File: src/rtl/hazard_controller_if.sv
// Hazard controller bus: decode-stage metadata and E/M status in from the
// core, stage stall/flush controls, forward selects and perf counters out.
interface hazard_controller_if #(
    parameter int REG_ADDR_W = 5,
    parameter int CNT_W      = 32
);
    logic                  validD;
    logic [REG_ADDR_W-1:0] rs1D;
    logic [REG_ADDR_W-1:0] rs2D;
    logic                  usesRs1D;
    logic                  usesRs2D;
    logic [REG_ADDR_W-1:0] rdD;
    logic                  regWriteD;
    logic                  memOpD;
    logic                  loadD;
    logic [1:0]            pcSrcE;
    logic                  dmemReady;

    logic                  stallF;
    logic                  stallD;
    logic                  stallE;
    logic                  stallM;
    logic                  flushD;
    logic                  flushE;
    logic                  flushW;
    logic [1:0]            rs1ForwardSrcE;
    logic [1:0]            rs2ForwardSrcE;
    logic [CNT_W-1:0]      loadUseStallCnt;
    logic [CNT_W-1:0]      memStallCnt;
    logic [CNT_W-1:0]      flushCnt;

    // Core side
    modport master (
        output validD, rs1D, rs2D, usesRs1D, usesRs2D, rdD, regWriteD,
               memOpD, loadD, pcSrcE, dmemReady,
        input  stallF, stallD, stallE, stallM, flushD, flushE, flushW,
               rs1ForwardSrcE, rs2ForwardSrcE,
               loadUseStallCnt, memStallCnt, flushCnt
    );

    // Hazard controller side
    modport slave (
        input  validD, rs1D, rs2D, usesRs1D, usesRs2D, rdD, regWriteD,
               memOpD, loadD, pcSrcE, dmemReady,
        output stallF, stallD, stallE, stallM, flushD, flushE, flushW,
               rs1ForwardSrcE, rs2ForwardSrcE,
               loadUseStallCnt, memStallCnt, flushCnt
    );
endinterface

File: src/rtl/hazard_controller.sv
// Pipeline sequencer for the 5-stage core. Tracks register-usage metadata
// for E/M/W/PostW and derives stalls, flushes, E-stage forward selects and
// stall/flush performance counters.
module hazard_controller #(
    parameter int REG_ADDR_W = 5,
    parameter int CNT_W      = 32
) (
    input  logic          clk,
    input  logic          reset,
    hazard_controller_if.slave bus
);

    typedef struct packed {
        logic                  valid;
        logic [REG_ADDR_W-1:0] rd;
        logic                  regWrite;
        logic                  memOp;
        logic                  load;
    } stage_t;

    typedef struct packed {
        stage_t                s;
        logic [REG_ADDR_W-1:0] rs1;
        logic [REG_ADDR_W-1:0] rs2;
        logic                  usesRs1;
        logic                  usesRs2;
    } ex_t;

    typedef enum logic [1:0] {
        FWD_NONE  = 2'd0,
        FWD_M     = 2'd1,
        FWD_W     = 2'd2,
        FWD_POSTW = 2'd3
    } fwd_e;

    ex_t    e_q, e_d;
    stage_t m_q, m_d;
    stage_t w_q, w_d;
    stage_t pw_q, pw_d;

    logic [CNT_W-1:0] lu_cnt_q, ms_cnt_q, fl_cnt_q;

    logic mem_stall, redirect, load_use;
    fwd_e fwd1, fwd2;

    function automatic fwd_e fwd_sel(
        input logic                  uses,
        input logic [REG_ADDR_W-1:0] src,
        input ex_t                   e,
        input stage_t                m,
        input stage_t                w,
        input stage_t                pw
    );
        fwd_e sel;
        sel = FWD_NONE;
        if (e.s.valid && uses && (src != '0)) begin
            // A load in M cannot supply its data yet, so it never wins here
            if (m.valid && m.regWrite && !m.load && (m.rd == src))
                sel = FWD_M;
            else if (w.valid && w.regWrite && (w.rd == src))
                sel = FWD_W;
            else if (pw.valid && pw.regWrite && (pw.rd == src))
                sel = FWD_POSTW;
        end
        return sel;
    endfunction

    // Hazard conditions, in priority order memStall > redirect > loadUse
    always_comb begin
        mem_stall = m_q.valid && m_q.memOp && !bus.dmemReady;
        redirect  = e_q.s.valid && (bus.pcSrcE != 2'd0) && !mem_stall;
        load_use  = !mem_stall && !redirect && bus.validD && e_q.s.valid &&
                    e_q.s.load && e_q.s.regWrite && (e_q.s.rd != '0) &&
                    ((bus.usesRs1D && (bus.rs1D == e_q.s.rd)) ||
                     (bus.usesRs2D && (bus.rs2D == e_q.s.rd)));
        fwd1      = fwd_sel(e_q.usesRs1, e_q.rs1, e_q, m_q, w_q, pw_q);
        fwd2      = fwd_sel(e_q.usesRs2, e_q.rs2, e_q, m_q, w_q, pw_q);
    end

    // Shadow pipeline next state
    always_comb begin
        e_d  = e_q;
        m_d  = m_q;
        w_d  = w_q;
        pw_d = w_q;
        if (mem_stall) begin
            // E and M freeze; the W slot is filled with a bubble
            w_d = '0;
        end else begin
            w_d = m_q;
            m_d = e_q.s;
            e_d = '0;
            if (!redirect && !load_use && bus.validD) begin
                e_d.s.valid    = 1'b1;
                e_d.s.rd       = bus.rdD;
                e_d.s.regWrite = bus.regWriteD;
                e_d.s.memOp    = bus.memOpD;
                e_d.s.load     = bus.loadD;
                e_d.rs1        = bus.rs1D;
                e_d.rs2        = bus.rs2D;
                e_d.usesRs1    = bus.usesRs1D;
                e_d.usesRs2    = bus.usesRs2D;
            end
        end
    end

    // Shadow pipeline and performance counter registers
    always_ff @(posedge clk or negedge reset) begin
        if (!reset) begin
            e_q      <= '0;
            m_q      <= '0;
            w_q      <= '0;
            pw_q     <= '0;
            lu_cnt_q <= '0;
            ms_cnt_q <= '0;
            fl_cnt_q <= '0;
        end else begin
            e_q  <= e_d;
            m_q  <= m_d;
            w_q  <= w_d;
            pw_q <= pw_d;
            if (load_use)  lu_cnt_q <= lu_cnt_q + CNT_W'(1);
            if (mem_stall) ms_cnt_q <= ms_cnt_q + CNT_W'(1);
            if (redirect)  fl_cnt_q <= fl_cnt_q + CNT_W'(1);
        end
    end

    assign bus.stallF          = mem_stall | load_use;
    assign bus.stallD          = mem_stall | load_use;
    assign bus.stallE          = mem_stall;
    assign bus.stallM          = mem_stall;
    assign bus.flushD          = redirect;
    assign bus.flushE          = redirect | load_use;
    assign bus.flushW          = mem_stall;
    assign bus.rs1ForwardSrcE  = fwd1;
    assign bus.rs2ForwardSrcE  = fwd2;
    assign bus.loadUseStallCnt = lu_cnt_q;
    assign bus.memStallCnt     = ms_cnt_q;
    assign bus.flushCnt        = fl_cnt_q;

endmodule

File: src/flat_wrapper.sv
// flat-port wrapper written by rule: the top's interface ports become plain ports
module hazard_controller_flat 
#(
    parameter int REG_ADDR_W = 5,
    parameter int CNT_W      = 32
)
  (clk, reset, bus_validD, bus_rs1D, bus_rs2D, bus_usesRs1D, bus_usesRs2D, bus_rdD, bus_regWriteD, bus_memOpD, bus_loadD, bus_pcSrcE, bus_dmemReady, bus_stallF, bus_stallD, bus_stallE, bus_stallM, bus_flushD, bus_flushE, bus_flushW, bus_rs1ForwardSrcE, bus_rs2ForwardSrcE, bus_loadUseStallCnt, bus_memStallCnt, bus_flushCnt);
  hazard_controller_if #(.REG_ADDR_W(REG_ADDR_W), .CNT_W(CNT_W)) bus_i ();
  input  logic clk;
  input  logic reset;
  input wire logic [$bits(bus_i.validD)-1:0] bus_validD;
  input wire logic [$bits(bus_i.rs1D)-1:0] bus_rs1D;
  input wire logic [$bits(bus_i.rs2D)-1:0] bus_rs2D;
  input wire logic [$bits(bus_i.usesRs1D)-1:0] bus_usesRs1D;
  input wire logic [$bits(bus_i.usesRs2D)-1:0] bus_usesRs2D;
  input wire logic [$bits(bus_i.rdD)-1:0] bus_rdD;
  input wire logic [$bits(bus_i.regWriteD)-1:0] bus_regWriteD;
  input wire logic [$bits(bus_i.memOpD)-1:0] bus_memOpD;
  input wire logic [$bits(bus_i.loadD)-1:0] bus_loadD;
  input wire logic [$bits(bus_i.pcSrcE)-1:0] bus_pcSrcE;
  input wire logic [$bits(bus_i.dmemReady)-1:0] bus_dmemReady;
  output wire logic [$bits(bus_i.stallF)-1:0] bus_stallF;
  output wire logic [$bits(bus_i.stallD)-1:0] bus_stallD;
  output wire logic [$bits(bus_i.stallE)-1:0] bus_stallE;
  output wire logic [$bits(bus_i.stallM)-1:0] bus_stallM;
  output wire logic [$bits(bus_i.flushD)-1:0] bus_flushD;
  output wire logic [$bits(bus_i.flushE)-1:0] bus_flushE;
  output wire logic [$bits(bus_i.flushW)-1:0] bus_flushW;
  output wire logic [$bits(bus_i.rs1ForwardSrcE)-1:0] bus_rs1ForwardSrcE;
  output wire logic [$bits(bus_i.rs2ForwardSrcE)-1:0] bus_rs2ForwardSrcE;
  output wire logic [$bits(bus_i.loadUseStallCnt)-1:0] bus_loadUseStallCnt;
  output wire logic [$bits(bus_i.memStallCnt)-1:0] bus_memStallCnt;
  output wire logic [$bits(bus_i.flushCnt)-1:0] bus_flushCnt;
  assign bus_i.validD = bus_validD;
  assign bus_i.rs1D = bus_rs1D;
  assign bus_i.rs2D = bus_rs2D;
  assign bus_i.usesRs1D = bus_usesRs1D;
  assign bus_i.usesRs2D = bus_usesRs2D;
  assign bus_i.rdD = bus_rdD;
  assign bus_i.regWriteD = bus_regWriteD;
  assign bus_i.memOpD = bus_memOpD;
  assign bus_i.loadD = bus_loadD;
  assign bus_i.pcSrcE = bus_pcSrcE;
  assign bus_i.dmemReady = bus_dmemReady;
  assign bus_stallF = bus_i.stallF;
  assign bus_stallD = bus_i.stallD;
  assign bus_stallE = bus_i.stallE;
  assign bus_stallM = bus_i.stallM;
  assign bus_flushD = bus_i.flushD;
  assign bus_flushE = bus_i.flushE;
  assign bus_flushW = bus_i.flushW;
  assign bus_rs1ForwardSrcE = bus_i.rs1ForwardSrcE;
  assign bus_rs2ForwardSrcE = bus_i.rs2ForwardSrcE;
  assign bus_loadUseStallCnt = bus_i.loadUseStallCnt;
  assign bus_memStallCnt = bus_i.memStallCnt;
  assign bus_flushCnt = bus_i.flushCnt;
  hazard_controller #(.REG_ADDR_W(REG_ADDR_W), .CNT_W(CNT_W)) u_core (.clk(clk), .reset(reset), .bus(bus_i));
endmodule
File: config.mk
export PLATFORM = asap7
export DESIGN_NAME = hazard_controller_flat
export DESIGN_NICKNAME = d
export VERILOG_FILES = /design/src/rtl/hazard_controller_if.sv /design/src/rtl/hazard_controller.sv /design/src/flat_wrapper.sv
export SDC_FILE = /design/constraint.sdc
export NUM_CORES = 1
export LEC_CHECK = 0
export ABC_AREA = 1
export BUFFER_PORTS_ARGS = -buffer_cell BUFx3_ASAP7_75t_R
export CAP_MARGIN = 10
export CORE_MARGIN = 1.5
export CORE_UTILIZATION = 44
export CORNER = BC
export DETAILED_ROUTE_END_ITERATION = 8
export GPL_ROUTABILITY_DRIVEN = 0
export PLACE_DENSITY = 0.65
export SKIP_LAST_GASP = 1
export SLEW_MARGIN = 10
export SYNTH_ARGS = -nofsm -noshare
export SYNTH_HDL_FRONTEND = slang
export SYNTH_SLANG_ARGS = --single-unit
File: constraint.sdc
# times in ps, capacitances in fF
create_clock -name clk -period 280 [get_ports clk]
set_input_delay 42 -clock clk [delete_from_list [all_inputs] [get_ports clk]]
set_output_delay 42 -clock clk [all_outputs]
set_load 5 [all_outputs]
File: asap7_excerpts/config.mk
# Excerpt of asap7/config.mk
# A value set with ?= is a default, which the design's own settings replace.
export DONT_USE_CELLS          = *x1p*_ASAP7* *xp*_ASAP7*
export DONT_USE_CELLS          += SDF* ICG*
export IO_PLACER_H             ?= M4
export IO_PLACER_V             ?= M5
export MIN_ROUTING_LAYER       ?= M2
export MIN_CLK_ROUTING_LAYER   ?= M4
export MAX_ROUTING_LAYER       ?= M7
File: asap7_excerpts/tech.lef
# Excerpt of asap7/lef/asap7_tech_1x_201209.lef
LAYER M1
  TYPE ROUTING ;
  DIRECTION VERTICAL ;
  PITCH 0.036 ;
  WIDTH 0.018 ;
END M1
LAYER M2
  TYPE ROUTING ;
  DIRECTION HORIZONTAL ;
  WIDTH 0.018 ;
  PITCH 0.045 0.036 ;
END M2
LAYER M3
  TYPE ROUTING ;
  DIRECTION VERTICAL ;
  PITCH 0.036 ;
  WIDTH 0.018 ;
END M3
LAYER M4
  TYPE ROUTING ;
  DIRECTION HORIZONTAL ;
  PITCH 0.048 ;
  WIDTH 0.024 ;
END M4
LAYER M5
  TYPE ROUTING ;
  DIRECTION VERTICAL ;
  PITCH 0.048 ;
  WIDTH 0.024 ;
END M5
LAYER M6
  TYPE ROUTING ;
  DIRECTION HORIZONTAL ;
  PITCH 0.064 ;
  WIDTH 0.032 ;
END M6
LAYER M7
  TYPE ROUTING ;
  DIRECTION VERTICAL ;
  PITCH 0.064 ;
  WIDTH 0.032 ;
  TYPE ROUTING ;
  DIRECTION VERTICAL ;
END M7
# Excerpt of asap7/lef/asap7sc7p5t_28_R_1x_220121a.lef
SITE asap7sc7p5t
  CLASS CORE ;
  SIZE 0.054 BY 0.270 ;
END asap7sc7p5t
File: asap7_excerpts/setRC.tcl
# Excerpt of asap7/setRC.tcl
# kohm/um and fF/um, for estimates until the routed wires are extracted.
set_layer_rc -layer M2 -resistance 4.62311E-02 -capacitance 1.84542E-01
set_layer_rc -layer M3 -resistance 3.63251E-02 -capacitance 1.53955E-01
set_layer_rc -layer M4 -resistance 2.03083E-02 -capacitance 1.89434E-01
set_layer_rc -layer M5 -resistance 1.93005E-02 -capacitance 1.71593E-01
set_layer_rc -layer M6 -resistance 1.18619E-02 -capacitance 1.76146E-01
set_layer_rc -layer M7 -resistance 1.25311E-02 -capacitance 1.47030E-01
set_wire_rc -signal -resistance 3.23151E-02 -capacitance 1.73323E-01
set_wire_rc -clock -resistance 5.13971E-02 -capacitance 1.44549E-01
File: asap7_excerpts/cells.lib
/* An excerpt, not the whole library; the values are those that the flow read. It holds, for a
   selection of cell families, the type with the most instances after synthesis of the first run.
   Some cells of the worst setup path after layout of the first run are included. Some of that
   path's arcs have their delay table, in full. All files have the units and conditions of the
   first. Other cells, attributes and tables are omitted. */
/* asap7/lib/NLDM/asap7sc7p5t_INVBUF_RVT_FF_nldm_220122.lib.gz */
library (asap7sc7p5t_INVBUF_RVT_FF_nldm_211120) {
  delay_model : table_lookup;
  capacitive_load_unit (1,ff);
  leakage_power_unit : "1pW";
  time_unit : "1ps";
  voltage_unit : "1V";
  nom_temperature : 0;
  nom_voltage : 0.77;
  operating_conditions (PVT_0P77V_0C) {
    process : 1;
    temperature : 0;
    voltage : 0.77;
  }
  cell (INVx1_ASAP7_75t_R) {
    area : 0.04374;
    leakage_power () {
      value : 32.6162;
    }
    pin (Y) {
      direction : output;
      function : "!A";
      max_capacitance : 46.08;
    }
    pin (A) {
      direction : input;
      capacitance : 0.683716;
    }
  }
}
/* asap7/lib/NLDM/asap7sc7p5t_SIMPLE_RVT_FF_nldm_211120.lib.gz */
library (asap7sc7p5t_SIMPLE_RVT_FF_nldm_250407) {
  lu_table_template (delay_template_7x7) {
    variable_1 : input_net_transition;
    variable_2 : total_output_net_capacitance;
  }
  cell (NOR2x1_ASAP7_75t_R) {
    area : 0.08748;
    cell_leakage_power : 45.8729;
    leakage_power () {
      value : 45.8729;
    }
    pin (Y) {
      direction : output;
      function : "(!A * !B)";
      max_capacitance : 46.08;
    }
    pin (A) {
      direction : input;
      capacitance : 1.08944;
    }
    pin (B) {
      direction : input;
      capacitance : 1.10419;
    }
  }
  cell (XNOR2x2_ASAP7_75t_R) {
    area : 0.16038;
    pin (Y) {
      direction : output;
      function : "(A * B) + (!A * !B)";
      max_capacitance : 92.16;
      timing () {
        related_pin : "B";
        timing_sense : non_unate;
        timing_type : combinational;
        cell_rise (delay_template_7x7) {
          index_1 ("5, 10, 20, 40, 80, 160, 320");
          index_2 ("1.44, 2.88, 5.76, 11.52, 23.04, 46.08, 92.16");
          values ( \
            "20.2804, 22.5535, 26.6155, 34.3538, 49.5949, 79.9903, 140.713", \
            "21.748, 24.0141, 28.081, 35.8203, 51.0566, 81.4498, 142.173", \
            "24.3823, 26.647, 30.717, 38.4573, 53.7024, 84.1071, 144.818", \
            "27.984, 30.251, 34.3231, 42.0639, 57.2969, 87.6904, 148.423", \
            "33.1852, 35.4639, 39.5367, 47.2814, 62.5536, 92.9038, 153.617", \
            "40.6356, 42.9341, 47.0218, 54.7773, 70.0252, 100.459, 161.107", \
            "51.6216, 53.9281, 58.0407, 65.8239, 81.1063, 111.496, 172.279" \
          );
        }
      }
    }
    pin (A) {
      direction : input;
      capacitance : 1.08224;
    }
    pin (B) {
      direction : input;
      capacitance : 1.01434;
    }
  }
}
/* asap7/lib/NLDM/asap7sc7p5t_SEQ_RVT_FF_nldm_220123.lib */
library (asap7sc7p5t_SEQ_RVT_FF_nldm_220123) {
  lu_table_template (delay_template_7x7) {
    variable_1 : input_net_transition;
    variable_2 : total_output_net_capacitance;
  }
  cell (DFFASRHQNx1_ASAP7_75t_R) {
    area : 0.37908;
    leakage_power () {
      value : 190.671;
    }
    pin (QN) {
      direction : output;
      function : "IQN";
      max_capacitance : 46.08;
      timing () {
        related_pin : "CLK";
        timing_sense : non_unate;
        timing_type : rising_edge;
        cell_fall (delay_template_7x7) {
          index_1 ("5, 10, 20, 40, 80, 160, 320");
          index_2 ("0.72, 1.44, 2.88, 5.76, 11.52, 23.04, 46.08");
          values ( \
            "36.5224, 40.4407, 46.7566, 56.3899, 71.9257, 99.6584, 153.253", \
            "38.0546, 41.9779, 48.2945, 57.9249, 73.4601, 101.169, 154.744", \
            "40.8568, 44.7739, 51.0991, 60.73, 76.2625, 103.966, 157.508", \
            "45.0069, 48.9207, 55.2367, 64.8754, 80.4174, 108.155, 161.747", \
            "50.5199, 54.4289, 60.7485, 70.3828, 85.9414, 113.695, 167.257", \
            "57.7569, 61.6462, 67.9493, 77.5765, 93.1119, 120.851, 174.49", \
            "66.8251, 70.6945, 76.9778, 86.5942, 102.135, 129.85, 183.41" \
          );
        }
      }
    }
    pin (CLK) {
      direction : input;
      capacitance : 0.503152;
    }
    pin (D) {
      direction : input;
      capacitance : 0.623429;
    }
    pin (RESETN) {
      direction : input;
      capacitance : 0.802909;
    }
    pin (SETN) {
      direction : input;
      capacitance : 1.16446;
    }
    ff (IQN,IQNN) {
      clear : "!SETN";
      clocked_on : "CLK";
      next_state : "!D";
      preset : "!RESETN";
    }
  }
}
# Word level (Yosys, flattened, before mapping)
# Cells that the tools add are included.
[totals] ff_bits=140 out_inout_bits=107 input_bits=26 wordCells=85
[op_classes] n_mux=10 reduce_logical=39 add_sub_neg=3 bitwise_logic=2 n_eq_ne=8
[ops] operator="$add 32x1->32 const B" count=3
[ops] operator="$eq 5x5->1" count=8
[ops] operator="$logic_and 1x1->1" count=29
[ops] operator="$mux 21" count=1
[ops] operator="$mux 2" count=8
[ops] operator="$reduce_bool 5->1" count=3
[ops] operator="$mux 9" count=1
[ops] operator="$logic_not 1->1" count=5
[ops] operator="$or 1x1->1" count=2
[ops] operator="$reduce_bool 2->1" count=1
[ops] operator="$logic_or 1x1->1" count=1

# Longest topological paths before layout
# Gate-level depths: netlist of the first run.
[depth] depth_word=16 ltp_mapped=10 ltp_nobuf=9

# Worst setup path after synthesis of the first run
# OpenSTA, ideal clock, no wires.
[synth_timing] path_type="register -> output" from="register u_core.e_q[15] in the netlist's numbering" to="output bus_stallF" path_slack_ps=9.5 n_path_buf=2 arrival_ps=228.5 required_ps=238.0 stages_incl_launch_ff=10 path_cell_list="DFFASRHQNx1 -> XOR2x2 -> AND3x1 -> AND2x2 -> INVx1 -> NAND2x2 -> NAND2x2 -> BUFx2 -> NAND2x1 -> BUFx2"
[synth_via] elab_chain_cells=5
[synth_lines] element="from (decl)" line_no="hazard_controller.sv:36" rtl="ex_t e_q, e_d;"
[synth_lines] element="from (signal assigned)" line_no="hazard_controller.sv:110" rtl="e_q <= '0;"
[synth_lines] element="from (signal assigned)" line_no="hazard_controller.sv:118" rtl="e_q <= e_d;"
[synth_lines] element="$eq 5x5->1, on equally long branches" line_no="hazard_controller.sv:74, hazard_controller.sv:75"
[synth_lines] element="$logic_and 1x1->1, on equally long branches" line_no="hazard_controller.sv:74, hazard_controller.sv:75"
[synth_lines] element="$logic_or 1x1->1" line_no="hazard_controller.sv:74" rtl="((bus.usesRs1D && (bus.rs1D == e_q.s.rd)) ||"
[synth_lines] element="$logic_and 1x1->1 *" line_no="hazard_controller.sv:73" rtl="e_q.s.load && e_q.s.regWrite && (e_q.s.rd != '0) &&"
[synth_lines] element="$or 1x1->1 *"
[synth_lines] element="to (decl)" line_no="flat_wrapper.sv:22" rtl="output wire logic [$bits(bus_i.stallF)-1:0] bus_stallF;"
# Mark *: on every way between the ends. The rest lies on a longest branch, timed or not.

# Final worst setup path of the first run
[layout_timing] from="register u_core.e_q[9] in the netlist's numbering" to="output bus_rs1ForwardSrcE[1]"
[layout_via] elab_chain_cells=6
[layout_lines] element="$eq 5x5->1" line_no="hazard_controller.sv:62" rtl="else if (pw.valid && pw.regWrite && (pw.rd == src))"
[layout_lines] element="$logic_and 1x1->1" line_no="hazard_controller.sv:62"
[layout_lines] element="$mux 2" line_no="hazard_controller.sv:62"
[layout_lines] element="$mux 2" line_no="hazard_controller.sv:60" rtl="else if (w.valid && w.regWrite && (w.rd == src))"
[layout_lines] element="$mux 2" line_no="hazard_controller.sv:58" rtl="if (m.valid && m.regWrite && !m.load && (m.rd == src))"
[layout_lines] element="$mux 2 *" line_no="hazard_controller.sv:56" rtl="if (e.s.valid && uses && (src != '0)) begin"
[layout_lines] element="to (decl)" line_no="flat_wrapper.sv:29" rtl="output wire logic [$bits(bus_i.rs1ForwardSrcE)-1:0] bus_rs1ForwardSrcE;"
# Marked as above.

# The excerpt's cells in the synthesized netlist of the first run
[synth_cells_by_type] cell="INVx1" count=155 area_um2=6.780
[synth_cells_by_type] cell="DFFASRHQNx1" count=140 area_um2=53.071
[synth_cells_by_type] cell="NOR2x1" count=89 area_um2=7.786
[synth_cells_by_type] cell="XNOR2x2" count=24 area_um2=3.849
[synth_cells_by_type] cell="other types (30)" count=431 area_um2=49.572
[synth_cells_by_type] cell="all cells" count=839 area_um2=121.058

# Cell delays on the worst setup path of the routed design of the first run
# Extracted parasitics: loads include the wires, and delays are computed at the effective capacitance, not at the whole load.
[layout_path_start] path_type="register -> output" launch_clk_at_ps=62.9
[layout_path_arcs] cell="DFFASRHQNx1" pins="CLK to QN" edge_in_out="rise to fall" input_wire_delay_ps=0.0 in_slew_ps=14.1 load_cap_fF=4.17 cell_delay_ps=53.3 t_out_ps=116.3
[layout_path_arcs] cell="XNOR2x2" pins="B to Y" edge_in_out="fall to rise" input_wire_delay_ps=0.9 in_slew_ps=35.1 load_cap_fF=0.79 cell_delay_ps=26.1 t_out_ps=143.2
[layout_path_arcs] cell="AND4x1" pins="A to Y" edge_in_out="rise to rise" input_wire_delay_ps=0.1 in_slew_ps=7.5 load_cap_fF=0.89 cell_delay_ps=20.3 t_out_ps=163.5
[layout_path_arcs] cell="AND3x1" pins="A to Y" edge_in_out="rise to rise" input_wire_delay_ps=0.1 in_slew_ps=11.3 load_cap_fF=1.20 cell_delay_ps=19.3 t_out_ps=183.0
[layout_path_arcs] cell="NAND2x1" pins="A to Y" edge_in_out="rise to fall" input_wire_delay_ps=0.1 in_slew_ps=11.9 load_cap_fF=2.33 cell_delay_ps=10.3 t_out_ps=193.4
[layout_path_arcs] cell="NAND2x1" pins="B to Y" edge_in_out="fall to rise" input_wire_delay_ps=0.1 in_slew_ps=16.2 load_cap_fF=0.83 cell_delay_ps=9.6 t_out_ps=203.1
[layout_path_arcs] cell="AND3x1" pins="A to Y" edge_in_out="rise to rise" input_wire_delay_ps=0.1 in_slew_ps=13.4 load_cap_fF=1.06 cell_delay_ps=19.3 t_out_ps=222.5
[layout_path_arcs] cell="BUFx3" pins="A to Y" edge_in_out="rise to rise" input_wire_delay_ps=0.1 in_slew_ps=11.1 load_cap_fF=5.15 cell_delay_ps=17.1 t_out_ps=239.7
[layout_path_end] arrival_ps=240.2 required_ps=238.0 path_slack_ps=-2.2

==> impl.org, run 1 <==
** Status
- Run status :: finished, violations left
- Violations in the final reports :: negative setup slack

** Synthesis
- For this run, the register share of the synthesized area comes to 0.4384.
- Of all flip-flops after synthesis, the portion carrying an async set or reset was 1.000.
- Register bit total from synthesis :: 140
- Mapped Cells :: 839
- Synthesis instantiated 34 different standard cells from the library.
- Summing every instance area after synthesis gives 121.1 um^2.
- The most used flip-flop cell after synthesis is DFFASRHQNx1.
- Largest cells by area after synthesis :: DFFASRHQNx1 (44%), XOR2x2 (11%), NOR2x1 (6.4%)
- Of the post-synthesis cell area, the dominant cell type holds 0.4384.
- The largest total area in the synthesized netlist belongs to DFFASRHQNx1.
- A synthesized cell averages 0.1443 um^2.
- For this run, the number of Yosys warnings is 1.

** Setup path
- Max stage delay on crit path :: 53 ps
- The worst setup path is launched from a flip-flop.
- Beginning of the worst register-to-register path :: u_core.e_q[17]$_DFFE_PN0N_
- In this run the worst setup path begins at u_core.e_q[9]$_DFFE_PN0N_.
- The critical path runs through a total of 7 cells.
- Ordered cell list for the critical path :: XNOR2x2, AND4x1, AND3x1, NAND2x1, NAND2x1, AND3x1, BUFx3
- The critical path in this run is classified as flip-flop to output port.
- STA puts the critical path data required time at 238 ps.
- Among all stages on the critical path, the largest delay is contributed by DFFASRHQNx1.
- The worst register-to-register path has a depth of 8.
- Internal reg-to-reg setup slack :: 27 ps
- Crit path buf inv count :: 1
- Destination of the worst register-to-register timing path :: u_core.bus.loadUseStallCnt[23]$_DFFE_PN0P_
- Worst-path maximum fanout :: 4
- Timing endpoint of the critical path :: bus_rs1ForwardSrcE[1]
- Worst setup EP type :: output port
- Cell class contributing the biggest share of worst-path delay :: simple AND/OR/NAND/NOR gates
- Endpoint arrival time on the critical path :: 240 ps

** GRT
- The number of global-route vias before repair was 7655.
- For this run the aggregate overflow at the end of global routing stands at 0.
- For this run, the total global-route usage over all layers was measured as 0.07831.
- First-pass GRT wire length :: 3.924 mm
- Pin count of the biggest net entering global routing :: 51

** STA
- Worst clock skew :: 4.603 ps
- For this run, the top clock speed supported by timing is 3543 MHz.
- Worst hold margin :: 2.051 ps
- Of the available clock period, the critical path in the final layout requires 1.008.
- Slew of the pin with the lowest slew margin :: 123.3 ps
- Final critical delay including setup and external delays :: 282.2 ps
- Setup repair after global routing could not meet its margin everywhere.
- Max transition margin :: 0.6148
- Setup violations remaining at the end of the flow were counted as 3.
- In the post-route analysis, the smallest setup slack over all paths is -2.246 ps.
- Number of max-slew violations in the final report :: 0
- Hold Fails Final Rpt :: 0

** Route
- In the routed design, unresolved DRC markers number 0.
- Vias after detailed routing :: 8101
- In the detailed route, the total length drawn on M3 is 1.159 mm.
- In this run the top signal layer used is M5.
- The count of nets left with antenna violations once routing finished came out at 0.
- Vias per std cell :: 6.251
- Initial DRC Count :: 157
- WL/cell :: 1.882 um
- Length of routed M4 wiring :: 219 um
- First-pass DRT Iterations :: 4
- After detailed routing, the total wire length is 2.439 mm.
- In the final routing, the length of wire on M2 measures 994 um.

** Final layout
- Most frequent standard cell in the layout excluding fill and tap cells :: BUFx3
- Design Area, Final :: 150.7 um^2
- Area Overhead vs Synth :: 24.48%
- In the final layout, the share of cells above drive strength 1 is 0.3333.
- Final Net Count :: 1189
- The library cells used most frequently in the layout, excluding fill and tap cells, are BUFx3 (158), INVx1 (153), DFFASRHQNx1 (140), TIEHIx1 (140), NOR2x1 (89).
- Antenna cells :: 0
- For this run, the share of the core covered by cells in the final layout is 0.5630.

** Floorplanning
- The core region is 267.7 um^2.
- Initial core utilization :: 0.4522
- Height of the die :: 19.59 um
- Area enclosed by the die boundary :: 383.7 um^2
- Num ports :: 133
- In this run the core area contains 60 standard-cell rows.
- Horizontal die dimension :: 19.59 um

** Placed design
- Port Buffers :: 132
- Summing all placed instances gives a cell area of 141.7 um^2.
- Total half-perimeter wirelength after legalization and detailed placement :: 1.889 mm

** Pwr
- Total power :: 2.210 mW
- VDD sags by at most 5.082 mV.
- Power spread over the standard cell area amounts to 14670 nW/um^2.
- Leakage :: 84.90 nW

** Clocking
- Clock latency on the worst-skew pair, taken at its later pin, is 63 ps.
- Clock sink total :: 140
- The number of clock buffers added by TritonCTS is 17.
- Clock slew seen by the registers of the worst setup and hold paths :: 14 ps
- Number of buffers on the longest clock path :: 2
- The clock tree synthesis step divided the H-tree into 4 levels.
- CTS root buf :: BUFx4
- TritonCTS built the clock tree.

** Job
- Count of max-cap constraint violations :: 0

** Min path
- In this run the worst hold path is classified as input pin to flip-flop.
==> worst min-delay path by stage <==
| stage | from | endpoint | slack [ps] | cells past startpoint |
|---|---|---|---|---|
| after floorplan | reset | u_core.bus.flushCnt[0]$_DFFE_PN0P_ | 25 | 0 |
| after global placement | u_core.pw_d[2]$_DFF_PN0_ | u_core.pw_q[2]$_DFF_PN0_ | 36 | 1 |
| after detailed placement | u_core.pw_d[8]$_DFF_PN0_ | u_core.pw_q[8]$_DFF_PN0_ | 37 | 1 |
| after CTS | bus_memOpD | u_core.e_q[13]$_DFFE_PN0N_ | 0.1 | 4 |
| after global routing | bus_memOpD | u_core.e_q[13]$_DFFE_PN0N_ | 0.01 | 4 |
| final | bus_rdD[4] | u_core.e_q[19]$_DFFE_PN0N_ | 2 | 4 |
==> cell type report <==
class / instances / area (um^2)
fill: 1491 / 117.0
multi-input combinational: 519 / 59.36
sequential: 140 / 53.07
timing repair buffer: 187 / 16.46
inverter: 158 / 7.028
tie: 140 / 6.124
clock buffer: 21 / 4.184
tap: 120 / 3.499
clock inverter: 11 / 0.9769
==> repair_timing <==
item / in CTS / in global routing
hold buffers: 21 / 0
setup endpoints to repair: 5 / 6
hold endpoints to repair: 35 / 0
resized for setup: 5 / 2
setup buffers: 14 / 7
pin swaps: 4 / 7
==> registers in the layout, summed over array words and instances, names as in the netlist <==
name                        cells
u_core.m_q                      9
u_core.pw_d                     7
u_core.pw_q                     7
u_core.e_q                     21
u_core.bus.memStallCnt         32
u_core.bus.loadUseStallCnt     32
u_core.bus.flushCnt            32
==> power breakdown <==
part	leakage (nW)	internal, mW	switching [mW]
sequential	15.3	0.656	0.0929
combinational	64.9	0.314	0.374
clock	4.70	0.441	0.332
==> worst register-to-register path, stage delays in order (launching register included) <==
cell and delay [ps]:
DFFASRHQNx1 49, BUFx3 17, AND5x1 37, NOR3x2 24
NAND2x2 18, BUFx3 23, BUFx3 28, NOR2x1 17
XOR2x2 25
==> routing by layer <==
layer  vias to the layer above  track usage
M7                           -            0
M6                           0            0
M5                           0      0.01814
M4                          77      0.03042
M3                         392       0.1523
M2                        4508       0.1840
M1                        3124            -
==> per-stage QoR <==
stage	cells	setup TNS, ps	setup WS (ps)
final	1296	-4.635	-2.246
after global routing	1296	-40.28	-11.84
after CTS	1289	-11.24	-5.018
after detailed placement	1222	0	29.76
after global placement	1222	0	32.92
after floorplan	978	0	9.459
==> Yosys cell counts, types with 15 or more instances <==
cell type	instances
AOI21x1	15
DFFASRHQNx1	140
NAND2x1	65
XNOR2x2	24
AND2x2	30
INVx1	155
AO21x1	29
OAI21x1	35
NOR2x1	89
AND3x1	53
XOR2x2	84
OR4x1	18
==> cells by family after synthesis <==
group                     Yosys count  share of synthesized area
and+or+nand+nor                   319                     0.2652
DFF                               140                     0.4384
other                               1                  0.0003613
buffers and inverters             179                    0.07238
xor gates and xnor gates          108                     0.1431
AOI/OAI and AO/OA                  92                    0.08057
No activity file was read; power rests on OpenSTA's default activity.
==> run 2, diff against run 1 <==
--- a/config.mk
+++ b/config.mk
@@ -13,7 +13,7 @@
 export CORNER = BC
 export DETAILED_ROUTE_END_ITERATION = 8
 export GPL_ROUTABILITY_DRIVEN = 0
-export PLACE_DENSITY = 0.65
+export PLACE_DENSITY_LB_ADDON = 0.08
 export SKIP_LAST_GASP = 1
 export SLEW_MARGIN = 10
 export SYNTH_ARGS = -nofsm -noshare
==> constraint.sdc (replaced) <==
# times in ps, capacitances in fF
create_clock -name clk -period 299 [get_ports clk]
set_input_delay 44.85 -clock clk [delete_from_list [all_inputs] [get_ports clk]]
set_output_delay 44.85 -clock clk [all_outputs]
set_load 5 [all_outputs]
==> impl.org, run 2 (synthesis gave the netlist of run 1 again) <==
** Pwr
- Cell Pwr Density :: 13640 nW/um^2
- The worst-case IR drop observed on VDD is 7.544 mV.
- Leakage :: 82.40 nW

** Route
- The final layout contains routed wiring with a total length of 2.481 mm.
- Remaining number of nets flagged by the antenna check after routing :: 0
- Wire length the detailed router placed on M2 :: 1.024 mm
- In this run, the number of DRC markers left after iteration 0 of detailed routing was 175.
- Uppermost layer routed :: M5
- The pre-antenna-repair detailed-routing pass consisted of 4 iterations.
- Length of routed M4 wiring :: 184 um
- Vias per std cell :: 6.277
- WL/cell :: 1.944 um
- For this block, the via count after detailed routing is 8010.
- The routed design uses 1.191 mm of M3 wire.
- After detailed routing, the number of remaining DRC violations is 0.

** Setup path
- STA classifies the critical path startpoint as a flip-flop.
- The largest individual stage delay along the critical path comes from the cell DFFASRHQNx1.
- Endpoint arrival time on the critical path :: 247 ps
- Beginning of the worst register-to-register path :: u_core.e_q[15]$_DFFE_PN0N_
- Depth of the most critical reg-to-reg path :: 8
- The endpoint identified for the worst register-to-register timing path is u_core.bus.loadUseStallCnt[5]$_DFFE_PN0P_.
- Internal reg-to-reg setup slack :: 34 ps
- Required @ worst endpoint :: 254 ps
- Worst setup EP type :: output port
- The critical path goes through BUFx6f, OR3x1, OR5x1, OA211x2, BUFx3.
- By startpoint and endpoint, the worst setup path is classified as flip-flop to output port.
- In this design, the stage delay of the slowest critical-path cell is 51 ps.
- Worst-path maximum fanout :: 15

** Floorplanning
- Height of the die :: 19.59 um
- The floorplan has 60 rows.
- Area enclosed by the die boundary :: 383.7 um^2
- Num ports :: 133
- Horizontal die dimension :: 19.59 um
- The region available for standard cell placement spans 267.7 um^2.
- Initial core utilization :: 0.4522

** Clocking
- The clock drives 140 sinks.
- Clock latency at the later pin of the worst-skew pair :: 64 ps
- No sink is reached through more buffers than the 2 on the longest clock path.
- Total number of H-tree levels :: 4
- CTS root buf :: BUFx4
- In this run, CTS created clock tree buffers numbering 17.
- TritonCTS built the clock tree.
- After clock tree synthesis, the clock-pin slew on the worst setup and hold paths is 14 ps.

** Final layout
- Area Overhead vs Synth :: 23.34%
- In the final design database the tool counted 1169 nets.
- The library cell used most frequently in the layout, excluding fill and tap cells, is INVx1.
- For this run, the number of standard cells in the final layout without fillers is 1276.
- Share of the core filled with cells :: 0.5578
- Commonest cells after routing, fill and taps aside :: INVx1 (152), BUFx3 (140), DFFASRHQNx1 (140), TIEHIx1 (140), NOR2x1 (89)
- Of the cells placed in the final design, the portion with a size suffix greater than 1 is 0.3218.
- The number of antenna diodes in the final layout is 0.

** GRT
- Total global-route track usage :: 0.07801
- Entering global routing, the biggest net connects 52 pins.
- The number of global-route vias before repair was 7330.
- First-pass GRT wire length :: 3.845 mm
- After global routing the overflow that remains totals 0.

** STA
- After layout, the minimum clock period comes to 291.7 ps.
- Across the routed clock network, the largest skew measured is 5.043 ps.
- Unrepaired setup endpoints after global routing :: true
- Fraction of the cycle the final worst path needs :: 0.9756
- Slew of the pin with the lowest slew margin :: 142.3 ps
- Worst hold margin :: 2.549 ps
- Max transition margin :: 0.5554
- Derived from the worst setup path, the maximum achievable clock frequency is 3428 MHz.
- Setup violations remaining at the end of the flow were counted as 0.
- Number of max-slew violations in the final report :: 0
- Hold Fails Final Rpt :: 0

** Min path
- The min-delay analysis places its worst path in the category input pin to async pin.

** Job
- Count of max-cap constraint violations :: 0

** Placed design
- Total half-perimeter wirelength after legalization and detailed placement :: 1.893 mm
- The count of buffers added on input and output ports is 132.
- The number of placed instances, taps included, is 1220.

** Status
- The run finished with clean final reports.
==> run 2: through the flow <==
step | setup slack [ps] | TNS (ps) | total power [mW] | area (um^2)
after floorplan | 25.61 | 0 | 1.173 | 127.1
after global placement | 39.56 | 0 | 1.339 | 141.6
after detailed placement | 37.89 | 0 | 1.340 | 141.6
after CTS | 1.905 | 0 | 2.051 | 149.2
after global routing | -1.234 | -1.234 | 2.102 | 149.3
final | 7.303 | 0 | 2.036 | 149.3
==> run 2: power breakdown <==
group | total, mW | internal, mW | leakage (nW) | switching [mW]
clock | 0.702 | 0.373 | 4.46 | 0.328
sequential | 0.707 | 0.614 | 15.3 | 0.0929
combinational | 0.627 | 0.283 | 62.6 | 0.344
total | 2.04 | 1.27 | 82.4 | 0.765
==> run 2: worst max-delay path by stage <==
stage                                     startpoint                                        end  slack, ps
final                      u_core.m_q[8]$_DFFE_PN0N_                      bus_rs2ForwardSrcE[1]          7
after floorplan           u_core.e_q[15]$_DFFE_PN0N_                                 bus_stallF         26
after detailed placement                 bus_rs1D[4]  u_core.bus.loadUseStallCnt[5]$_DFFE_PN0P_         38
after global placement                   bus_rs1D[4]  u_core.bus.loadUseStallCnt[5]$_DFFE_PN0P_         40
after global routing       u_core.m_q[8]$_DFFE_PN0N_                      bus_rs2ForwardSrcE[1]         -1
after CTS                  u_core.m_q[8]$_DFFE_PN0N_                      bus_rs2ForwardSrcE[1]          2
==> run 2: layout make-up <==
class	instances	area, um^2
fillers	1501	118.4
multi-input cells	519	59.18
inverters	158	7.042
clock inverters	13	2.100
tie cells	140	6.124
clock buffers	19	3.674
repair buffers	167	14.62
well taps	120	3.499
flip-flops and latches	140	53.07
==> run 2: what timing repair did <==
| item | 4_1_cts | 5_1_grt |
|---|---|---|
| resized for setup | 2 | 6 |
| cloned | 0 | 0 |
| hold buffers | 21 | 0 |
| setup endpoints to repair | 4 | 4 |
| hold endpoints to repair | 22 | 0 |
| pin swaps | 2 | 0 |
| setup buffers | 3 | 0 |
==> run 2: critical path, delay by kind of cell (launching register included) <==
| kind | cells | cell delay [ps] |
|---|---|---|
| flip-flops | 1 | 51 |
| AND/OR/NAND/NOR | 2 | 61 |
| buffers and inverters | 2 | 42 |
| AO/OA/AOI/OAI | 1 | 29 |
==> run 2: routing by layer <==
layer	vias to the layer above	global-route usage
M7	-	0
M6	0	0
M5	0	0.02116
M4	76	0.02730
M3	366	0.1525
M2	4484	0.1822
M1	3084	-
==> run 3, diff against run 2 <==
--- a/config.mk
+++ b/config.mk
@@ -14,6 +14,7 @@
 export DETAILED_ROUTE_END_ITERATION = 8
 export GPL_ROUTABILITY_DRIVEN = 0
 export PLACE_DENSITY_LB_ADDON = 0.08
+export SETUP_SLACK_MARGIN = 40.0
 export SKIP_LAST_GASP = 1
 export SLEW_MARGIN = 10
 export SYNTH_ARGS = -nofsm -noshare
==> impl.org, run 3 (synthesis gave the netlist of run 1 again) <==
** STA
- Worst hold margin :: 4.252 ps
- Slew of the pin with the lowest slew margin :: 170.9 ps
- Hold Fails Final Rpt :: 0
- The max-slew violation count is 0.
- Setup repair after global routing could not meet its margin everywhere.
- For the finished layout, the period the worst path requires is 284.8 ps.
- Final setup violation count :: 0
- Maximum clock frequency :: 3511 MHz
- In this run the tightest slew margin relative to its limit is 0.4658.
- In the finished design, the share of the clock period the worst path needs comes to 0.9526.
- The clock arrives with 4.404 ps of skew.
- Total negative setup slack :: 0 ps

** GRT
- M4 Use GR :: 0.02539
- M2 Use GR :: 0.1898
- GR Overflow Total :: 0
- Global-route track usage on M3 :: 0.1535
- The first global-routing pass estimated 3.959 mm of wire.
- Entering global routing, the biggest net connects 56 pins.
- The number of global-route vias before repair is 7562.
- Total global-route track usage :: 0.07961
- GRT busiest layer :: M2

** Clocking
- Clock-pin slew was measured on the worst setup and hold paths at 14 ps.
- Clock tree synthesis inserted a total of 17 buffers.
- Number of buffers on the longest clock path :: 2
- The H-tree was split into 4 levels.
- The tree built by TritonCTS fans out to 140 sinks.
- CTS tree :: done
- CTS root buf :: BUFx4
- At the later pin of the worst-skew pair, clock insertion delay measures 63 ps.

** Floorplanning
- Horizontal die dimension :: 19.59 um
- # rows :: 60
- Area enclosed by the die boundary :: 383.7 um^2
- Height of the die :: 19.59 um
- 133 I/O pins were placed.
- The floorplan step defined a core boundary enclosing 267.7 um^2.
- Initial core utilization :: 0.4522

** Route
- Sum of routed wire length over all layers :: 2.503 mm
- The detailed router finished its first iteration with 126 violations.
- Vias after detailed routing :: 8109
- DRC violations left :: 0
- Remaining number of nets flagged by the antenna check after routing :: 0
- Dividing the detail-routed wire length by the instance count gives 1.937 um.
- Dividing the detail-routed via count by the number of cells gives 6.276.
- First-pass DRT Iterations :: 4

** Final layout
- Most frequent standard cell in the layout excluding fill and tap cells :: INVx1
- After routing the design area is 151.1 um^2.
- Of the cells placed in the final design, the portion with a size suffix greater than 1 is 0.3311.
- From synthesis to final layout, the design area changed by 24.82%.
- FILL cells :: 1535
- Across the whole layout, storage elements account for 53.07 um^2.
- The number of antenna diodes in the final layout is 0.
- Commonest cells after routing, fill and taps aside :: INVx1 (152), BUFx3 (149), DFFASRHQNx1 (140), TIEHIx1 (140), NOR2x1 (89)
- After the last flow step, the layout net total stands at 1186.
- Count of placed standard cells in the final layout, fillers left out :: 1292
- The multi-input combinational cells in the finished layout cover a total of 59.33 um^2.

** Setup path
- Category of the most critical setup path :: flip-flop to output port
- STA classifies the critical path startpoint as a flip-flop.
- Broken down by cell family, the worst path's largest delay share belongs to simple AND/OR/NAND/NOR gates.
- Endpoint arrival time on the critical path :: 240 ps
- Worst setup EP type :: output port
- The number of buffers and inverters on the critical path is 1.
- Worst-path maximum fanout :: 4
- For the worst setup path, the data required time is 254 ps.
- Traced cell by cell, the critical path runs through XNOR2x2, AND4x1, AND3x1, NAND2x1, NAND2x1, AND3x1, BUFx3.
- CP max-delay cell :: DFFASRHQNx1
- On the worst path, the slowest cell contributes a delay of 54 ps.

** Placed design
- Port Buffers :: 132
- Total half-perimeter wirelength after legalization and detailed placement :: 1.857 mm
- Once placement completed, the tool counted placed cells totaling 1218.
- After detailed placement, the total cell area comes to 141.7 um^2.

** Min path
- In this run the worst hold path is classified as input pin to flip-flop.

** Pwr
- VDD sags by at most 5.287 mV.
- Power spread over the standard cell area amounts to 13700 nW/um^2.
- In this run the static leakage power is 85.47 nW.

** Status
- Run status :: completed

** Job
- Across the run, the number of max-cap violations was 0.
run 3: cell type report:
class | instances | share of cell area
Multi-Input combinational cell | 520 | 0.3926
Sequential cell | 140 | 0.3512
Clock buffer | 23 | 0.02933
Inverter | 158 | 0.04660
Tap cell | 120 | 0.02316
Clock inverter | 8 | 0.004438
Tie cell | 140 | 0.04052
Timing Repair Buffer | 183 | 0.1121
run 3: worst min-delay path, delay by kind of cell:
family	cells	cell delay [ps]
buffers and inverters	3	28
AOI/OAI and AO/OA	1	6
run 3: path summary, 6_finish.rpt:
kind                                       startpoint                                     end  slack [ps]  depth (start not counted)
max in group asynchronous                       reset              u_core.e_q[19]$_DFFE_PN0N_         197                          4
setup reg to reg           u_core.e_q[17]$_DFFE_PN0N_               u_core.e_q[0]$_DFFE_PN0N_          47                         10
min in group asynchronous                       reset  u_core.bus.memStallCnt[10]$_DFFE_PN0P_          10                          3
hold reg to reg            u_core.e_q[13]$_DFFE_PN0N_               u_core.m_q[1]$_DFFE_PN0N_          35                          1
setup / recovery            u_core.e_q[8]$_DFFE_PN0N_                   bus_rs1ForwardSrcE[1]          14                          7
hold / removal                             bus_rdD[3]              u_core.e_q[18]$_DFFE_PN0N_           4                          4
run 3: layer usage:
metal / routed length (um) / vias up
M7: 0 / -
M6: 0 / 0
M5: 81 / 0
M4: 188 / 80
M3: 1187 / 353
M2: 1046 / 4558
M1: - / 3118
run 3: where the power goes:
part           switching (mW)  internal (mW)  total (mW)
clock                   0.292          0.424       0.716
combinational           0.353          0.297       0.650
sequential             0.0891          0.615       0.704
total                   0.734           1.34        2.07
run 3: repair_timing:
| item | 4_1_cts | 5_1_grt |
|---|---|---|
| setup buffers | 15 | 3 |
| endpoints found under the hold margin | 29 | 1 |
| hold buffers | 21 | 1 |
| cloned | 1 | 2 |
| pin swaps | 10 | 4 |
| setup endpoints to repair | 48 | 11 |
| gates resized for setup | 17 | 5 |
run 3: through the flow:
stage / utilization / worst slack [ps] / total power [mW]
after CTS: 0.5614 / 12.60 / 2.080
after global placement: 0.5295 / 24.29 / 1.340
final: 0.5645 / 14.17 / 2.071
after global routing: 0.5645 / 5.100 / 2.139
after detailed placement: 0.5295 / 20.46 / 1.342
after floorplan: - / 40.81 / 1.174
